==> src/rtl/uart_pkg.sv <==
// Definitions shared by the UART RX and TX bus devices: register offsets, status bit layout,
// receive FSM states.
package uart_pkg;

    localparam logic [3:0] AddrData   = 4'h0;
    localparam logic [3:0] AddrStatus = 4'h8;

    localparam int unsigned StatusNotEmptyBit = 0;
    localparam int unsigned StatusFullBit     = 1;
    localparam int unsigned StatusOvrBit      = 2;
    localparam int unsigned StatusFerrBit     = 3;

    typedef enum logic [1:0] {
        StIdle,
        StStart,
        StData,
        StStop
    } uart_state_e;

    function automatic logic [63:0] status_word(input logic [7:0] count, input logic ferr,
                                                input logic ovr, input logic full,
                                                input logic not_empty);
        logic [63:0] w;
        w                    = '0;
        w[15:8]              = count;
        w[StatusFerrBit]     = ferr;
        w[StatusOvrBit]      = ovr;
        w[StatusFullBit]     = full;
        w[StatusNotEmptyBit] = not_empty;
        return w;
    endfunction

endpackage

==> src/rtl/sync_fifo.sv <==
// Single-clock FIFO with combinational head; a push into a full FIFO is accepted only when a
// pop happens in the same cycle.
module sync_fifo #(
    parameter int unsigned WIDTH = 8,
    parameter int unsigned DEPTH = 8,
    localparam int unsigned CntW = $clog2(DEPTH) + 1
) (
    input  logic             clk_i,
    input  logic             rst_i,
    input  logic             push_i,
    input  logic [WIDTH-1:0] data_i,
    input  logic             pop_i,
    output logic [WIDTH-1:0] head_o,
    output logic             full_o,
    output logic             empty_o,
    output logic [CntW-1:0]  count_o
);

    localparam int unsigned PtrW = $clog2(DEPTH);

    logic [WIDTH-1:0] mem_q [DEPTH];
    logic [PtrW-1:0]  wr_ptr_q, rd_ptr_q;
    logic [CntW-1:0]  count_q;
    logic             do_push, do_pop;

    assign empty_o = (count_q == '0);
    assign full_o  = (count_q == CntW'(DEPTH));
    assign do_pop  = pop_i && !empty_o;
    assign do_push = push_i && (!full_o || do_pop);
    assign head_o  = mem_q[rd_ptr_q];
    assign count_o = count_q;

    always_ff @(posedge clk_i or posedge rst_i) begin
        if (rst_i) begin
            wr_ptr_q <= '0;
            rd_ptr_q <= '0;
            count_q  <= '0;
        end else begin
            if (do_push) wr_ptr_q <= wr_ptr_q + PtrW'(1);
            if (do_pop)  rd_ptr_q <= rd_ptr_q + PtrW'(1);
            count_q <= count_q + CntW'(do_push) - CntW'(do_pop);
        end
    end

    always_ff @(posedge clk_i) begin
        if (do_push) mem_q[wr_ptr_q] <= data_i;
    end

endmodule

==> src/rtl/uart_rx_mmio.sv <==
// UART 8N1 receiver: oversampling FSM feeding a byte FIFO, read through a same-cycle bus
// responder exposing DATA and STATUS registers.
module uart_rx_mmio
    import uart_pkg::*;
#(
    parameter int unsigned CLKS_PER_BIT = 16,
    parameter int unsigned FIFO_DEPTH   = 8
) (
    input  logic        clk_i,
    input  logic        rst_i,
    input  logic        rxd_i,
    input  logic        cen_i,
    input  logic        wr_i,
    input  logic [3:0]  addr_i,
    output logic [63:0] rdata_o,
    output logic        error_o
);

    localparam int unsigned CNT_W = $clog2(FIFO_DEPTH) + 1;
    localparam int unsigned TickW = $clog2(CLKS_PER_BIT);
    localparam logic [TickW-1:0] HalfTick = TickW'(CLKS_PER_BIT / 2 - 1);
    localparam logic [TickW-1:0] LastTick = TickW'(CLKS_PER_BIT - 1);

    logic             rxd_meta_q, rxd_s_q;
    logic [1:0]       flush_q;
    logic             armed_q, armed_d;
    uart_state_e      state_q, state_d;
    logic [TickW-1:0] tick_q, tick_d;
    logic [2:0]       bit_q, bit_d;
    logic [7:0]       sh_q, sh_d;
    logic             ovr_q, ovr_d, ferr_q, ferr_d;
    logic             push, pop, set_ovr, set_ferr, status_rd;
    logic [7:0]       fifo_head;
    logic             fifo_full, fifo_empty;
    logic [CNT_W-1:0] fifo_count;

    // The synchronizer resets to idle-high, so rxd_s only reflects the real line once two
    // edges have passed; a start bit is accepted only after a genuine high has been seen.
    assign armed_d = armed_q | (flush_q[1] & rxd_s_q);

    always_ff @(posedge clk_i or posedge rst_i) begin
        if (rst_i) begin
            rxd_meta_q <= 1'b1;
            rxd_s_q    <= 1'b1;
            flush_q    <= '0;
            armed_q    <= 1'b0;
            state_q    <= StIdle;
            tick_q     <= '0;
            bit_q      <= '0;
            sh_q       <= '0;
            ovr_q      <= 1'b0;
            ferr_q     <= 1'b0;
        end else begin
            rxd_meta_q <= rxd_i;
            rxd_s_q    <= rxd_meta_q;
            flush_q    <= {flush_q[0], 1'b1};
            armed_q    <= armed_d;
            state_q    <= state_d;
            tick_q     <= tick_d;
            bit_q      <= bit_d;
            sh_q       <= sh_d;
            ovr_q      <= ovr_d;
            ferr_q     <= ferr_d;
        end
    end

    always_comb begin
        state_d  = state_q;
        tick_d   = tick_q;
        bit_d    = bit_q;
        sh_d     = sh_q;
        push     = 1'b0;
        set_ovr  = 1'b0;
        set_ferr = 1'b0;
        unique case (state_q)
            StIdle: begin
                if (armed_q && !rxd_s_q) begin
                    state_d = StStart;
                    tick_d  = '0;
                end
            end
            StStart: begin
                if (tick_q == HalfTick) begin
                    tick_d  = '0;
                    bit_d   = '0;
                    state_d = rxd_s_q ? StIdle : StData;
                end else begin
                    tick_d = tick_q + TickW'(1);
                end
            end
            StData: begin
                if (tick_q == LastTick) begin
                    tick_d = '0;
                    sh_d   = {rxd_s_q, sh_q[7:1]};
                    bit_d  = bit_q + 3'd1;
                    if (bit_q == 3'd7) state_d = StStop;
                end else begin
                    tick_d = tick_q + TickW'(1);
                end
            end
            StStop: begin
                if (tick_q == LastTick) begin
                    tick_d  = '0;
                    state_d = StIdle;
                    if (!rxd_s_q)                 set_ferr = 1'b1;
                    else if (fifo_full && !pop)   set_ovr  = 1'b1;
                    else                          push     = 1'b1;
                end else begin
                    tick_d = tick_q + TickW'(1);
                end
            end
            default: state_d = StIdle;
        endcase
    end

    always_comb begin
        rdata_o   = '0;
        error_o   = 1'b0;
        pop       = 1'b0;
        status_rd = 1'b0;
        if (cen_i) begin
            if (wr_i || (addr_i != AddrData && addr_i != AddrStatus)) begin
                error_o = 1'b1;
            end else if (addr_i == AddrData) begin
                pop = !fifo_empty;
                if (!fifo_empty) rdata_o = {56'b0, fifo_head};
            end else begin
                status_rd = 1'b1;
                rdata_o   = status_word(8'(fifo_count), ferr_q, ovr_q, fifo_full, !fifo_empty);
            end
        end
    end

    // A flag raised in the same cycle as a STATUS read survives the clear.
    assign ovr_d  = set_ovr  | (ovr_q  & ~status_rd);
    assign ferr_d = set_ferr | (ferr_q & ~status_rd);

    sync_fifo #(
        .WIDTH (8),
        .DEPTH (FIFO_DEPTH)
    ) u_fifo (
        .clk_i   (clk_i),
        .rst_i   (rst_i),
        .push_i  (push),
        .data_i  (sh_q),
        .pop_i   (pop),
        .head_o  (fifo_head),
        .full_o  (fifo_full),
        .empty_o (fifo_empty),
        .count_o (fifo_count)
    );

endmodule

==> config.mk <==
export PLATFORM = asap7
export DESIGN_NAME = uart_rx_mmio
export DESIGN_NICKNAME = d
export VERILOG_FILES = /design/src/rtl/uart_pkg.sv /design/src/rtl/sync_fifo.sv /design/src/rtl/uart_rx_mmio.sv
export SDC_FILE = /design/constraint.sdc
export NUM_CORES = 1
export LEC_CHECK = 0
export BUFFER_PORTS_ARGS = -buffer_cell BUFx2_ASAP7_75t_R
export CAP_MARGIN = 20
export CORE_ASPECT_RATIO = 0.7
export CORE_UTILIZATION = 25
export CORNER = TC
export CTS_BUF_LIST = BUFx4_ASAP7_75t_R BUFx8_ASAP7_75t_R
export DETAILED_ROUTE_END_ITERATION = 7
export SYNTH_ARGS = -nofsm -noshare
export SYNTH_HDL_FRONTEND = slang
export SYNTH_SLANG_ARGS = --single-unit
==> constraint.sdc <==
# times in ps, capacitances in fF
create_clock -name clk_i -period 340 [get_ports clk_i]
set_input_delay 68 -clock clk_i [delete_from_list [all_inputs] [get_ports clk_i]]
set_output_delay 68 -clock clk_i [all_outputs]
set_load 10 [all_outputs]
==> asap7_excerpts/config.mk <==
# Excerpt of asap7/config.mk
# The design's config.mk overrides what is set with ?=.
export DONT_USE_CELLS          = *x1p*_ASAP7* *xp*_ASAP7*
export DONT_USE_CELLS          += SDF* ICG*
export IO_PLACER_H             ?= M4
export IO_PLACER_V             ?= M5
export MIN_ROUTING_LAYER       ?= M2
export MIN_CLK_ROUTING_LAYER   ?= M4
export MAX_ROUTING_LAYER       ?= M7
==> asap7_excerpts/tech.lef <==
# Excerpt of asap7/lef/asap7_tech_1x_201209.lef
LAYER M1
  TYPE ROUTING ;
  DIRECTION VERTICAL ;
  PITCH 0.036 ;
  WIDTH 0.018 ;
END M1
LAYER M2
  TYPE ROUTING ;
  DIRECTION HORIZONTAL ;
  WIDTH 0.018 ;
  PITCH 0.045 0.036 ;
END M2
LAYER M3
  TYPE ROUTING ;
  DIRECTION VERTICAL ;
  PITCH 0.036 ;
  WIDTH 0.018 ;
END M3
LAYER M4
  TYPE ROUTING ;
  DIRECTION HORIZONTAL ;
  PITCH 0.048 ;
  WIDTH 0.024 ;
END M4
LAYER M5
  TYPE ROUTING ;
  DIRECTION VERTICAL ;
  PITCH 0.048 ;
  WIDTH 0.024 ;
END M5
LAYER M6
  TYPE ROUTING ;
  DIRECTION HORIZONTAL ;
  PITCH 0.064 ;
  WIDTH 0.032 ;
END M6
LAYER M7
  TYPE ROUTING ;
  DIRECTION VERTICAL ;
  PITCH 0.064 ;
  WIDTH 0.032 ;
  TYPE ROUTING ;
  DIRECTION VERTICAL ;
END M7
# Excerpt of asap7/lef/asap7sc7p5t_28_R_1x_220121a.lef
SITE asap7sc7p5t
  CLASS CORE ;
  SIZE 0.054 BY 0.270 ;
END asap7sc7p5t
==> asap7_excerpts/setRC.tcl <==
# Excerpt of asap7/setRC.tcl
# Resistance in kohm and capacitance in fF, per um of wire. Final timing uses extracted values instead.
set_layer_rc -layer M2 -resistance 4.62311E-02 -capacitance 1.84542E-01
set_layer_rc -layer M3 -resistance 3.63251E-02 -capacitance 1.53955E-01
set_layer_rc -layer M4 -resistance 2.03083E-02 -capacitance 1.89434E-01
set_layer_rc -layer M5 -resistance 1.93005E-02 -capacitance 1.71593E-01
set_layer_rc -layer M6 -resistance 1.18619E-02 -capacitance 1.76146E-01
set_layer_rc -layer M7 -resistance 1.25311E-02 -capacitance 1.47030E-01
set_wire_rc -signal -resistance 3.23151E-02 -capacitance 1.73323E-01
set_wire_rc -clock -resistance 5.13971E-02 -capacitance 1.44549E-01
==> asap7_excerpts/cells.lib <==
/* Parts of the Liberty data used for synthesis and timing (excerpt, values as in the source). It
   holds, for a selection of cell families, the type with the most total area after synthesis of run
   1. It also covers part of the worst setup path after synthesis of run 1. Some of that path's arcs
   have their delay table, with only the index points near the path's slews and loads. Where several
   tables fit an arc's edges, the slowest sets its delay; tables that set no delay on this path are
   left out. Units and nominal conditions, the same in each file, are given once. Other cells,
   attributes and tables are omitted. */
/* asap7/lib/NLDM/asap7sc7p5t_AO_RVT_TT_nldm_211120.lib.gz */
library (asap7sc7p5t_AO_RVT_TT_nldm_211120) {
  delay_model : table_lookup;
  capacitive_load_unit (1,ff);
  leakage_power_unit : "1pW";
  time_unit : "1ps";
  voltage_unit : "1V";
  nom_temperature : 25;
  nom_voltage : 0.7;
  operating_conditions (PVT_0P7V_25C) {
    process : 1;
    temperature : 25;
    voltage : 0.7;
  }
  cell (AOI21x1_ASAP7_75t_R) {
    area : 0.11664;
    leakage_power () {
      value : 126.959;
    }
    pin (Y) {
      direction : output;
      function : "(!A1 * !B) + (!A2 * !B)";
    }
    pin (A1) {
      direction : input;
      capacitance : 1.11252;
    }
    pin (A2) {
      direction : input;
      capacitance : 0.963289;
    }
    pin (B) {
      direction : input;
      capacitance : 1.13437;
    }
  }
}
/* asap7/lib/NLDM/asap7sc7p5t_INVBUF_RVT_TT_nldm_220122.lib.gz */
library (asap7sc7p5t_INVBUF_RVT_TT_nldm_211120) {
  lu_table_template (delay_template_7x7_x1) {
    variable_1 : input_net_transition;
    variable_2 : total_output_net_capacitance;
  }
  cell (BUFx2_ASAP7_75t_R) {
    area : 0.0729;
    leakage_power () {
      value : 136.426;
    }
    pin (Y) {
      direction : output;
      function : "A";
      timing () {
        related_pin : "A";
        timing_sense : positive_unate;
        timing_type : combinational;
        cell_rise (delay_template_7x7_x1) {
          index_1 ("40, 80");
          index_2 ("2.88, 5.76, 11.52");
          values ( \
            "31.04, 37.1229, 48.6769", \
            "38.488, 44.615, 56.2311" \
          );
        }
      }
    }
    pin (A) {
      direction : input;
      capacitance : 0.534279;
    }
  }
}
/* asap7/lib/NLDM/asap7sc7p5t_SEQ_RVT_TT_nldm_220123.lib */
library (asap7sc7p5t_SEQ_RVT_TT_nldm_220123) {
  lu_table_template (delay_template_7x7) {
    variable_1 : input_net_transition;
    variable_2 : total_output_net_capacitance;
  }
  cell (DFFASRHQNx1_ASAP7_75t_R) {
    area : 0.37908;
    pin (QN) {
      direction : output;
      function : "IQN";
      timing () {
        related_pin : "CLK";
        timing_sense : non_unate;
        timing_type : rising_edge;
        cell_rise (delay_template_7x7) {
          index_1 ("5, 10");
          index_2 ("2.88, 5.76");
          values ( \
            "65.0016, 79.1087", \
            "66.7304, 80.8384" \
          );
        }
      }
    }
    pin (CLK) {
      direction : input;
      capacitance : 0.462899;
    }
    pin (D) {
      direction : input;
      capacitance : 0.561679;
    }
    pin (RESETN) {
      direction : input;
      capacitance : 0.73979;
    }
    pin (SETN) {
      direction : input;
      capacitance : 1.07945;
    }
    ff (IQN,IQNN) {
      clear : "!SETN";
      clocked_on : "CLK";
      next_state : "!D";
      preset : "!RESETN";
    }
  }
  cell (DFFHQNx1_ASAP7_75t_R) {
    area : 0.2916;
    leakage_power () {
      value : 229.737;
    }
    pin (QN) {
      direction : output;
      function : "IQN";
    }
    pin (CLK) {
      direction : input;
      capacitance : 0.474736;
    }
    pin (D) {
      direction : input;
      capacitance : 0.558822;
    }
    ff (IQN,IQNN) {
      clocked_on : "CLK";
      next_state : "!D";
    }
  }
}
/* asap7/lib/NLDM/asap7sc7p5t_SIMPLE_RVT_TT_nldm_211120.lib.gz */
library (asap7sc7p5t_SIMPLE_RVT_TT_nldm_211120) {
  lu_table_template (delay_template_7x7_x1) {
    variable_1 : input_net_transition;
    variable_2 : total_output_net_capacitance;
  }
  cell (AND2x2_ASAP7_75t_R) {
    area : 0.08748;
    leakage_power () {
      value : 149.786;
    }
    pin (Y) {
      direction : output;
      function : "(A * B)";
    }
    pin (A) {
      direction : input;
      capacitance : 0.483326;
    }
    pin (B) {
      direction : input;
      capacitance : 0.526322;
    }
  }
  cell (AND4x1_ASAP7_75t_R) {
    area : 0.10206;
    pin (Y) {
      direction : output;
      function : "(A * B * C * D)";
      timing () {
        related_pin : "A";
        timing_sense : positive_unate;
        timing_type : combinational;
        cell_rise (delay_template_7x7_x1) {
          index_1 ("40, 80, 160");
          index_2 ("1.44, 2.88, 5.76");
          values ( \
            "39.5415, 46.5247, 58.8428", \
            "46.7576, 53.8977, 66.5194", \
            "57.5079, 64.6794, 77.1649" \
          );
        }
      }
    }
    pin (A) {
      direction : input;
      capacitance : 0.59462;
    }
    pin (B) {
      direction : input;
      capacitance : 0.552521;
    }
    pin (C) {
      direction : input;
      capacitance : 0.549304;
    }
    pin (D) {
      direction : input;
      capacitance : 0.567779;
    }
  }
  cell (XNOR2x2_ASAP7_75t_R) {
    area : 0.16038;
    pin (Y) {
      direction : output;
      function : "(A * B) + (!A * !B)";
      timing () {
        related_pin : "B";
        timing_sense : negative_unate;
        timing_type : combinational;
        when : "!A";
        cell_rise (delay_template_7x7_x1) {
          index_1 ("10, 20, 40");
          index_2 ("1.44, 2.88, 5.76");
          values ( \
            "29.7374, 33.0178, 39.0257", \
            "32.7222, 36.0274, 42.0367", \
            "37.669, 40.9712, 46.978" \
          );
        }
      }
    }
    pin (A) {
      direction : input;
      capacitance : 0.972655;
    }
    pin (B) {
      direction : input;
      capacitance : 0.940348;
    }
  }
}
# Use of the excerpt's cells after synthesis of run 1
[synth_cells_by_type] cell="DFFHQNx1" n=64 total_area_um2=18.662
[synth_cells_by_type] cell="DFFASRHQNx1" n=34 total_area_um2=12.889
[synth_cells_by_type] cell="AOI21x1" n=65 total_area_um2=7.582
[synth_cells_by_type] cell="AND2x2" n=71 total_area_um2=6.211
[synth_cells_by_type] cell="BUFx2" n=77 total_area_um2=5.613
[synth_cells_by_type] cell="XNOR2x2" n=7 total_area_um2=1.123
[synth_cells_by_type] cell="AND4x1" n=1 total_area_um2=0.102
[synth_cells_by_type] cell="other types (25)" n=267 total_area_um2=24.363
[synth_cells_by_type] cell="all cells" n=586 total_area_um2=76.545

# Slew, load and delay along the worst setup path after synthesis of run 1
# Ideal clock, no wire load.
[synth_launch] path_type="flip-flop to flip-flop" launch_clock_arrival_ps=0.0
[synth_arcs] cell="DFFASRHQNx1" pins="CLK->QN" edge_in_out="rise->rise" input_transition_ps=0.0 load_fF=4.19 arc_delay_ps=69.7 t_out_ps=69.7
[synth_arcs] cell="AND4x1" pins="A->Y" edge_in_out="rise->rise" input_transition_ps=50.2 load_fF=1.57 arc_delay_ps=42.0 t_out_ps=111.7
[synth_arcs] cell="OR4x1" pins="D->Y" edge_in_out="rise->rise" input_transition_ps=22.7 load_fF=4.49 arc_delay_ps=36.0 t_out_ps=147.7
[synth_arcs] cell="BUFx2" pins="A->Y" edge_in_out="rise->rise" input_transition_ps=42.4 load_fF=8.34 arc_delay_ps=42.7 t_out_ps=190.5
[synth_arcs] cell="XNOR2x2" pins="B->Y" edge_in_out="rise->fall" input_transition_ps=40.4 load_fF=1.48 arc_delay_ps=42.3 t_out_ps=232.8
[synth_arcs] cell="OR2x2" pins="B->Y" edge_in_out="fall->fall" input_transition_ps=12.7 load_fF=1.49 arc_delay_ps=25.1 t_out_ps=257.9
[synth_arcs] cell="FAx1" pins="CI->CON" edge_in_out="fall->rise" input_transition_ps=11.5 load_fF=0.94 arc_delay_ps=22.3 t_out_ps=280.2
[synth_arcs] cell="XNOR2x2" pins="B->Y" edge_in_out="rise->fall" input_transition_ps=39.6 load_fF=0.84 arc_delay_ps=40.6 t_out_ps=320.7
[synth_arcs] cell="XNOR2x2" pins="B->Y" edge_in_out="fall->rise" input_transition_ps=10.4 load_fF=0.56 arc_delay_ps=27.9 t_out_ps=348.6
[synth_path_end] arrival_time_ps=348.6 required_time_ps=321.1 setup_slack_ps=-27.5

==> results of run 1 <==
## worst min-delay path by stage
stage                           from    endpoint  slack (ps)
after CTS                      rxd_i  rxd_meta_q          10
after floorplan           flush_q[0]  flush_q[1]          47
after global routing           rxd_i  rxd_meta_q           7
after detailed placement  rxd_meta_q     rxd_s_q          47
final                          rxd_i  rxd_meta_q          13
after global placement    flush_q[0]  flush_q[1]          47
## cell type report
| cell class | instances | area share |
|---|---|---|
| tap | 106 | 0.0361 |
| sequential | 98 | 0.368 |
| tie | 87 | 0.0444 |
| multi-input combinational | 349 | 0.424 |
| inverter | 54 | 0.0277 |
| clock buffer | 9 | 0.0107 |
| clock inverter | 7 | 0.0133 |
| timing repair buffer | 62 | 0.0759 |
## per-layer routing
metal | global-route usage | vias up | wire (um) | part of all wire
M1 | - | 1955 | - | -
M2 | 0.132 | 2735 | 742 | 0.48
M3 | 0.0874 | 251 | 681 | 0.44
M4 | 0.0149 | 73 | 88 | 0.057
M5 | 0.0113 | 0 | 43 | 0.028
M6 | 0 | 0 | 0 | 0
M7 | 0 | - | 0 | 0
## power by group
group | switching [mW] | internal (mW)
Clock | 0.133 | 0.0622
Combinational | 0.221 | 0.183
Sequential | 0.0466 | 0.378
## cell families after synthesis
logic type | Yosys count
other cells | 2
buf+inv | 137
flops | 98
simple gates | 195
xor+xnor | 9
compound gates | 144
fa+ha+maj | 1
## worst register-to-register path, delay by kind of cell (launching register included)
| kind | cells | stage delay [ps] |
|---|---|---|
| simple gates | 4 | 160 |
| flops | 1 | 75 |
| buf+inv | 2 | 61 |
| compound gates | 1 | 13 |
## stage by stage
step	TNS [ps]	util	instance area [sq um]
2_1_floorplan	-9.52	-	80.4
3_5_place_dp	-2.53	0.277	82.7
6_report	-475	0.287	85.7
3_3_place_gp	-1.17	0.277	82.7
4_1_cts	-467	0.287	85.7
5_1_grt	-564	0.287	85.7
## placed cells by master, fill, tap and decap left out, types with 7 or more instances in the layout
| cell type | n |
|---|---|
| DFFHQNx1_ASAP7_75t_R | 64 |
| AND3x1_ASAP7_75t_R | 16 |
| OA211x2_ASAP7_75t_R | 36 |
| BUFx2_ASAP7_75t_R | 14 |
| XNOR2x2_ASAP7_75t_R | 7 |
| AO21x1_ASAP7_75t_R | 10 |
| BUFx6f_ASAP7_75t_R | 16 |
| AO211x2_ASAP7_75t_R | 7 |
| DFFASRHQNx1_ASAP7_75t_R | 34 |
| TIELOx1_ASAP7_75t_R | 52 |
| OR2x2_ASAP7_75t_R | 12 |
| AOI21x1_ASAP7_75t_R | 65 |
| OR3x1_ASAP7_75t_R | 30 |
| BUFx4_ASAP7_75t_R | 9 |
| OA21x2_ASAP7_75t_R | 14 |
| NAND2x1_ASAP7_75t_R | 45 |
| BUFx3_ASAP7_75t_R | 30 |
| TIEHIx1_ASAP7_75t_R | 35 |
| AND2x2_ASAP7_75t_R | 71 |
| INVx1_ASAP7_75t_R | 53 |
| NOR2x1_ASAP7_75t_R | 10 |
## flip-flops by register name, indices dropped and copies added (netlist names)
| name | cells |
|---|---|
| armed_q | 1 |
| bit_q | 3 |
| ferr_q | 1 |
| flush_q | 2 |
| ovr_q | 1 |
| rxd_meta_q | 1 |
| rxd_s_q | 1 |
| sh_q | 8 |
| state_q | 2 |
| tick_q | 4 |
| u_fifo.count_o | 4 |
| u_fifo.mem_q | 64 |
| u_fifo.rd_ptr_q | 3 |
| u_fifo.wr_ptr_q | 3 |
## repair_timing
action	4_1_cts	5_1_grt
endpoints found under the setup margin	8	8
resized for setup	29	0
setup buffers	0	0
gates cloned	1	0
hold endpoints to repair	1	0
hold buffers	1	0
pin swaps	3	3
==> results.json, run 1 <==
{
  "max_freq_ghz": 2.44,
  "preCtsSetupSlack_ps": -2.53,
  "post_dr_wirelength_cell_um": 2.01,
  "crit_family": "buffers and inverters",
  "drt_iter0_drc": 124,
  "irDropWorstVdd_mv": 2.81,
  "core_area_sq_um": 298,
  "grt_overflow_total": 0,
  "clk_pin_slew_ps": 34,
  "cells_taking_the_most_area_after_synthesis": "DFFHQNx1_ASAP7_75t_R, DFFASRHQNx1_ASAP7_75t_R, AOI21x1_ASAP7_75t_R",
  "finalClockSkew_ps": 7.24,
  "grtUsageTotal": 0.0500,
  "critical_path.cell_chain": "BUFx6f > BUFx12f > NAND2x1 > OA211x2 > OR3x1 > AO32x2 > BUFx6f",
  "die_height_um": 16.6,
  "timing_worst_slew_pin_value_ps": 140,
  "hold_ws_ps": 12.8,
  "synth-simple-area-share": 0.226,
  "xor_xnor_share_of_the_synthesized_area": 0.0190,
  "share_of_post_route_cells_with_drive_strength_above_1": 0.347,
  "dpl.hpwl_mm": 1.16,
  "static-leakage-power_nw": 78.9,
  "total_power_draw_mw": 1.02,
  "postSynth.asyncResetShare": 0.347,
  "outcome": "finished with violations",
  "instances_no_fill": 772,
  "violations": "negative setup slack",
  "sequential_cell_area_sq_um": 31.6,
  "syn_area_per_cell_sq_um": 0.131,
  "synth_top_area_frac": 0.244,
  "worstHoldPathCells": 2,
  "synth_comb_area_leader": "simple AND/OR/NAND/NOR gates",
  "reg2reg_to": "u_fifo.mem_q[1][7]",
  "powerDensity_nw_per_um2": 11900,
  "dpl.cell_count": 754,
  "synth_top_area_cell": "DFFHQNx1_ASAP7_75t_R",
  "cts-htree-levels": 3,
  "relSlewSlack": 0.562,
  "grt_setup_unrepaired": "yes",
  "layout_setup_ws_ps": -70.6,
  "ys.flop_type": "DFFHQNx1_ASAP7_75t_R",
  "final_antenna_net_count": 0,
  "final_nets": 671,
  "grt_pass1_vias": 4600,
  "antenna-diode-count": 0,
  "clock_sinks": 98,
  "port_buffers": 21,
  "cts_buffers": 9,
  "regToRegStartpoint": "u_fifo.count_o[1]",
  "report.final.hold_viol_count": 0,
  "synth.cell_area_sq_um": 76.5,
  "post-route-min-period_ps": 411,
  "worstSetupStartpointType": "flop",
  "ys_types": 32,
  "multi_input_area_sq_um": 36.3,
  "die_outline_width_um": 22.9,
  "synth_seq_area_share": 0.412,
  "cp-end-kind": "output port",
  "num_io_pins": 74,
  "place.gp.congestion": 0.549,
  "insertion_delay_ps": 71,
  "finalSetupViolCount": 8,
  "critical_path_buf_inv_count": 3,
  "worst_path_most_repeated_cell": "BUFx6f_ASAP7_75t_R",
  "initial_utilization": 0.257,
  "floorplan.die_area_sq_um": 381,
  "worstPathMaxFanout": 30,
  "cts_tree": "built",
  "dr.pass1.iters": 4,
  "final.period_utilization": 1.21,
  "clk_path_buf_depth": 2,
  "synth_to_layout_area_growth_pct": 12.0,
  "start_to_end_type_of_the_worst_setup_path": "reg -> out",
  "cell_with_the_biggest_individual_delay_on_the_critical_path": "DFFASRHQNx1_ASAP7_75t_R",
  "grt_first_pass_wirelength_mm": 2.44,
  "cts.root.buffer_cell": "BUFx4_ASAP7_75t_R",
  "postRouteWirelength_mm": 1.56,
  "synth_compound_area_frac": 0.226,
  "max_cap_violations": 0,
  "timing.critical_path.depth": 7,
  "min-delay-path-class": "in -> reg",
  "grt_start_max_net_pins": 31,
  "synth_seq_cells": 98,
  "cp-startpoint": "u_fifo.rd_ptr_q[0]",
  "rr_worst_depth": 7,
  "number_of_standard_cell_rows_in_the_floorplan": 53,
  "post_synth_fa_ha_maj_area_fraction": 0.00267,
  "cp.arrival_ps": 343,
  "worst_path_required_ps": 272,
  "syn_inst": 586,
  "n_fill_cell": 1372,
  "number_of_warnings_issued_by_yosys": 1,
  "cpPeakStageDelay_ps": 69,
  "r2r_setup_slack_ps": 23,
  "netlist_top_cells_count": "BUFx2_ASAP7_75t_R, AND2x2_ASAP7_75t_R, AOI21x1_ASAP7_75t_R",
  "drc": 0,
  "count_of_final_max_slew_check_failures": 0,
  "via_count": 5014,
  "synthMostInstantiatedCell": "BUFx2_ASAP7_75t_R",
  "route.detailed.vias_per_inst": 6.49,
  "timing.critical_path.to": "rdata_o[3]"
}
Power figures use the tool's default switching activity.
==> run 2: changes to the inputs <==
==> constraint.sdc (replaced) <==
# times in ps, capacitances in fF
create_clock -name clk_i -period 340 [get_ports clk_i]
set_input_delay 17 -clock clk_i [delete_from_list [all_inputs] [get_ports clk_i]]
set_output_delay 17 -clock clk_i [all_outputs]
set_load 10 [all_outputs]
==> run 2 against run 1 <==
Net effect:
- the run still ends with negative setup slack unresolved
- setup slack better by 59 ps
- count of clock-buffer cells in the layout up 2
- wire length up 3.3%
- critical path depth unchanged
- flip-flop and latch count unchanged
- largest cell class unchanged
- utilization down 0.35 points
- critical path type unchanged
- worst hold slack worse by 9.5 ps
- cell area down 1.2%
==> results.json, run 2 (same netlist as run 1, synthesis figures left out) <==
{
  "outcome": "finished with violations",
  "violations": "negative setup slack",
  "cts.root.buffer_cell": "BUFx4_ASAP7_75t_R",
  "finalClockSkew_ps": 5.04,
  "setup_tns_ps": -41.9,
  "final_common_cell": "AND2x2_ASAP7_75t_R",
  "dpl.cell_count": 736,
  "cp-startpoint": "u_fifo.rd_ptr_q[0]",
  "crit_family": "buffers and inverters",
  "max_flop_register": "u_fifo.mem_q",
  "grt_first_pass_wirelength_mm": 2.44,
  "clock_sinks": 98,
  "irDropWorstVdd_mv": 3.06,
  "post-route-min-period_ps": 352,
  "dr.pass1.iters": 4,
  "critical_path.cell_chain": "BUFx6f > BUFx16f > NAND2x1 > OA211x2 > OR3x1 > AO32x1 > BUFx6f",
  "cp-end-kind": "output port",
  "instances_no_fill": 764,
  "cp.arrival_ps": 335,
  "largestRegisters": "u_fifo.mem_q (64), sh_q (8)",
  "number_of_flip_flops_in_the_largest_register": 64,
  "p_sw_mw": 0.390,
  "clk_pin_slew_ps": 29,
  "cpPeakStageDelay_ps": 67,
  "post_dr_wirelength_cell_um": 2.10,
  "relSlewSlack": 0.548,
  "share_clk_of_total_power": 0.187,
  "routedLengthm2_um": 768,
  "start_to_end_type_of_the_worst_setup_path": "reg -> out",
  "antenna-diode-count": 0,
  "postRouteWirelength_mm": 1.61,
  "hold_ws_ps": 3.30,
  "grt_pass1_vias": 4404,
  "worstPathMaxFanout": 29,
  "cts_tree": "built",
  "clk_path_buf_depth": 2,
  "cts_buffers": 9,
  "powerDensity_nw_per_um2": 12000,
  "cell_with_the_biggest_individual_delay_on_the_critical_path": "DFFASRHQNx1_ASAP7_75t_R",
  "comb_power_share": 0.395,
  "static-leakage-power_nw": 76.4,
  "most-common-layout-cells": "AND2x2_ASAP7_75t_R, AOI21x1_ASAP7_75t_R, DFFHQNx1_ASAP7_75t_R, INVx1_ASAP7_75t_R, TIELOx1_ASAP7_75t_R",
  "cts-htree-levels": 3,
  "dpl.hpwl_mm": 1.15,
  "reg2reg_to": "u_fifo.mem_q[0][0]",
  "regToRegStartpoint": "u_fifo.count_o[1]",
  "report.final.hold_viol_count": 0,
  "initial_utilization": 0.257,
  "critical_path_buf_inv_count": 3,
  "final_nets": 663,
  "drc": 0,
  "preCtsSetupSlack_ps": 26.7,
  "timing_worst_slew_pin_value_ps": 145,
  "m4_length_um": 108,
  "place.gp.congestion": 0.546,
  "grtUsageTotal": 0.0512,
  "final_util": 0.284,
  "final_antenna_net_count": 0,
  "port_buffers": 21,
  "count_of_final_max_slew_check_failures": 0,
  "layout_setup_ws_ps": -11.8,
  "die_height_um": 16.6,
  "rr_worst_depth": 6,
  "die_outline_width_um": 22.9,
  "grt_overflow_total": 0,
  "grt_start_max_net_pins": 30,
  "core_area_sq_um": 298,
  "drt_iter0_drc": 102,
  "switching_share": 0.383,
  "grt_setup_unrepaired": "yes",
  "worst_path_required_ps": 323,
  "share_of_post_route_cells_with_drive_strength_above_1": 0.348,
  "worstSetupStartpointType": "flop",
  "number_of_standard_cell_rows_in_the_floorplan": 53,
  "worst_path_most_repeated_cell": "BUFx6f_ASAP7_75t_R",
  "floorplan.die_area_sq_um": 381,
  "power_report.internal_total_mw": 0.627,
  "insertion_delay_ps": 68,
  "r2r_setup_slack_ps": 22,
  "min-delay-path-class": "in -> async",
  "via_count": 5108,
  "finalSetupViolCount": 4,
  "num_io_pins": 74,
  "route.detailed.vias_per_inst": 6.69,
  "power.share.sequential": 0.418,
  "max_cap_violations": 0,
  "routed-wl-m3_um": 672,
  "synth_to_layout_area_growth_pct": 10.6,
  "final.period_utilization": 1.03,
  "max_freq_ghz": 2.84
}
==> run 2: cell types whose count changed in the layout (fill, tap and decap cells not counted), sizes merged <==
| cell | change |
|---|---|
| BUF | -6 |
| CKINVDC | -2 |
==> run 2: worst register-to-register path: stages (launching register included) <==
cell and delay [ps]:
DFFASRHQNx1_ASAP7_75t_R 72, AND4x1_ASAP7_75t_R 28, OR4x2_ASAP7_75t_R 48, BUFx6f_ASAP7_75t_R 27
NAND2x1_ASAP7_75t_R 29, AND5x1_ASAP7_75t_R 85, AOI21x1_ASAP7_75t_R 23
==> run 2: worst max path at each step <==
stage / endpoint / slack, ps / depth (start not counted)
finish: rdata_o[3] / -12 / 7
global route: rdata_o[0] / -25 / 7
CTS: rdata_o[0] / -12 / 7
detailed placement: rdata_o[3] / 27 / 6
global placement: rdata_o[2] / 28 / 6
floorplan: u_fifo.count_o[2] / -7 / 8
==> run 2: per-layer routing <==
layer  share of wire  track usage  vias to the layer above
M7                 0            0                        -
M6                 0            0                        0
M3              0.42       0.0840                      282
M1                 -            -                     1939
M2              0.48        0.138                     2807
M4             0.067       0.0148                       80
M5             0.036       0.0159                        0
==> run 2: cell type report <==
| type | instances | area [sq um] |
|---|---|---|
| Fill cell | 1368 | 214 |
| Multi-Input combinational cell | 349 | 36.8 |
| Sequential cell | 98 | 31.6 |
| Timing Repair Buffer | 54 | 5.38 |
| Tie cell | 87 | 3.81 |
| Tap cell | 106 | 3.09 |
| Inverter | 54 | 2.39 |
| Clock buffer | 11 | 1.27 |
| Clock inverter | 5 | 0.365 |
==> run 2: metrics by stage <==
| step | cell area, sq um | power (mW) |
|---|---|---|
| final | 84.7 | 1.02 |
| after global routing | 84.7 | 1.05 |
| after CTS | 83.7 | 1.01 |
| after detailed placement | 80.6 | 0.803 |
| after global placement | 80.6 | 0.800 |
| after floorplan | 80.4 | 0.775 |
==> run 2: power by group through the flow <==
stage	clock network, mW	logic [mW]	registers [mW]
2_1_floorplan	0	0.357	0.417
3_3_place_gp	0	0.360	0.440
3_5_place_dp	0	0.362	0.441
4_1_cts	0.193	0.388	0.424
5_1_grt	0.204	0.421	0.428
6_report	0.190	0.402	0.425
==> run 2: timing repair <==
item,4_1_cts,5_1_grt
hold buffers,8,0
setup endpoints to repair,8,8
pin swaps,3,7
setup buffers,2,1
resized for setup,22,20
endpoints found under the hold margin,10,0
gates cloned,1,1
==> run 3: changes to the inputs <==
--- a/config.mk
+++ b/config.mk
@@ -7,7 +7,7 @@
 export LEC_CHECK = 0
 export BUFFER_PORTS_ARGS = -buffer_cell BUFx2_ASAP7_75t_R
 export CAP_MARGIN = 20
-export CORE_ASPECT_RATIO = 0.7
+export CORE_ASPECT_RATIO = 1.5
 export CORE_UTILIZATION = 25
 export CORNER = TC
 export CTS_BUF_LIST = BUFx4_ASAP7_75t_R BUFx8_ASAP7_75t_R
==> run 3 against run 2 <==
Net effect:
- the run now ends clean
- clock skew down 1.1 ps
- flip-flop and latch count unchanged
- sequential share of layout area down 0.66 points
- cell area up 1.8%
- critical path depth unchanged
- combinational power about the same
- clock power up 26%
- wire length down 5.2%
- register-to-register slack better by 5 ps
- first-iteration DRC count down 33%
- largest power group unchanged
==> results.json, run 3 (same netlist as run 1, synthesis figures left out) <==
{
  "worst_path_required_ps": 323,
  "regToRegStartpoint": "u_fifo.count_o[1]",
  "num_io_pins": 74,
  "place.gp.congestion": 0.554,
  "grt_overflow_total": 0,
  "max_flop_register": "u_fifo.mem_q",
  "outcome": "finished clean",
  "clk_pin_slew_ps": 20,
  "finalClockSkew_ps": 3.94,
  "initial_utilization": 0.252,
  "r2r_setup_slack_ps": 27,
  "dpl.hpwl_mm": 1.13,
  "cts-htree-levels": 3,
  "hold_ws_ps": 0.723,
  "most-common-layout-cells": "AND2x2_ASAP7_75t_R, AOI21x1_ASAP7_75t_R, DFFHQNx1_ASAP7_75t_R, INVx1_ASAP7_75t_R, TIELOx1_ASAP7_75t_R",
  "worstPathMaxFanout": 5,
  "drt_iter0_drc": 68,
  "cts.root.buffer_cell": "BUFx8_ASAP7_75t_R",
  "core_area_sq_um": 304,
  "placedInstanceArea_sq_um": 82.7,
  "route.detailed.vias_per_inst": 6.06,
  "dr.pass1.iters": 3,
  "floorplan.die_area_sq_um": 382,
  "cp-startpoint": "u_fifo.rd_ptr_q[0]",
  "cts_buffers": 9,
  "die_outline_width_um": 16.3,
  "via_count": 4943,
  "powerDensity_nw_per_um2": 12200,
  "setup_tns_ps": 0,
  "final.period_utilization": 0.985,
  "final_util": 0.283,
  "max_cap_violations": 0,
  "number_of_flip_flops_in_the_largest_register": 64,
  "relSlewSlack": 0.412,
  "die_height_um": 23.4,
  "reg2reg_to": "u_fifo.mem_q[2][3]",
  "min-delay-path-class": "in -> async",
  "grt_first_pass_wirelength_mm": 2.38,
  "final_antenna_net_count": 0,
  "number_of_standard_cell_rows_in_the_floorplan": 79,
  "cp.arrival_ps": 318,
  "port_buffers": 21,
  "static-leakage-power_nw": 76.1,
  "largestRegisters": "u_fifo.mem_q (64), sh_q (8)",
  "clk_path_buf_depth": 2,
  "final_area_sq_um": 86.2,
  "cts_tree": "built",
  "clock_sinks": 98,
  "count_of_final_max_slew_check_failures": 0,
  "synth_to_layout_area_growth_pct": 12.6,
  "post-route-min-period_ps": 335,
  "start_to_end_type_of_the_worst_setup_path": "reg -> out",
  "postRouteWirelength_mm": 1.52,
  "n_fill_cell": 1390,
  "finalSetupViolCount": 0,
  "grt_pass1_vias": 4682,
  "final_common_cell": "AND2x2_ASAP7_75t_R",
  "insertion_delay_ps": 57,
  "drc": 0,
  "report.final.hold_viol_count": 0,
  "sequential_cell_area_sq_um": 31.6,
  "rr_worst_depth": 6,
  "grtUsageTotal": 0.0494,
  "final_nets": 663,
  "max_freq_ghz": 2.98,
  "cp-end-kind": "output port",
  "antenna-diode-count": 0,
  "multi_input_area_sq_um": 36.3,
  "worstSetupStartpointType": "flop",
  "timing_worst_slew_pin_value_ps": 188,
  "grt_setup_unrepaired": "yes",
  "grt_start_max_net_pins": 33,
  "irDropWorstVdd_mv": 3.72,
  "share_of_post_route_cells_with_drive_strength_above_1": 0.334,
  "post_dr_wirelength_cell_um": 1.87
}
## run 3: cell count changes in the layout (fill, tap and decap cells not counted), sizes merged
cell / previous run / this run
BUF: 65 / 64
CKINVDC: 0 / 1
## run 3: critical path, stage by stage, from the launching register on
cell and delay, ps:
DFFASRHQNx1_ASAP7_75t_R 61, BUFx3_ASAP7_75t_R 28, OR2x2_ASAP7_75t_R 22, OA211x2_ASAP7_75t_R 27, AOI211x1_ASAP7_75t_R 12, OR5x1_ASAP7_75t_R 48, OA211x2_ASAP7_75t_R 38, BUFx6f_ASAP7_75t_R 24
## run 3: per-layer routing
layer | vias to the layer above | wire length, um | global-route usage
M1 | 1939 | - | -
M2 | 2766 | 571 | 0.102
M3 | 206 | 803 | 0.107
M4 | 32 | 112 | 0.0147
M5 | 0 | 36 | 0.0158
M6 | 0 | 0 | 0
M7 | - | 0 | 0
## run 3: repair_timing
action | CTS | global route
endpoints found under the hold margin | 1 | 0
setup endpoints to repair | 8 | 4
setup buffers | 1 | 0
pin swaps | 6 | 3
hold buffers | 3 | 0
resized for setup | 16 | 6
## run 3: area by class of cell
cell class                 instances  share of cell area
tap                              158              0.0535
clock buffer                      10              0.0195
sequential                        98               0.366
tie                               87              0.0442
clock inverter                     6             0.00947
inverter                          54              0.0276
multi-input combinational        349               0.421
timing repair buffer              54              0.0589
## run 3: stage by stage
step           setup slack (ps)  power [mW]  instances
6_report                   4.96        1.06        816
5_1_grt                   -4.61        1.09        816
4_1_cts                    2.08        1.05        816
3_5_place_dp               32.4       0.811        796
3_3_place_gp               34.1       0.809        796
2_1_floorplan             -7.49       0.775        671
## run 3: where the power goes
part | switching, mW | internal (mW)
clock | 0.132 | 0.106
combinational | 0.228 | 0.174
sequential | 0.0341 | 0.379
## run 3: how the worst max path moves through the flow
stage | endpoint | slack, ps | cells after the start
after floorplan | u_fifo.count_o[2] | -7 | 8
after global placement | rdata_o[0] | 34 | 7
after detailed placement | rdata_o[0] | 32 | 7
after CTS | rdata_o[0] | 2 | 7
after global routing | rdata_o[0] | -5 | 7
final | rdata_o[0] | 5 | 7
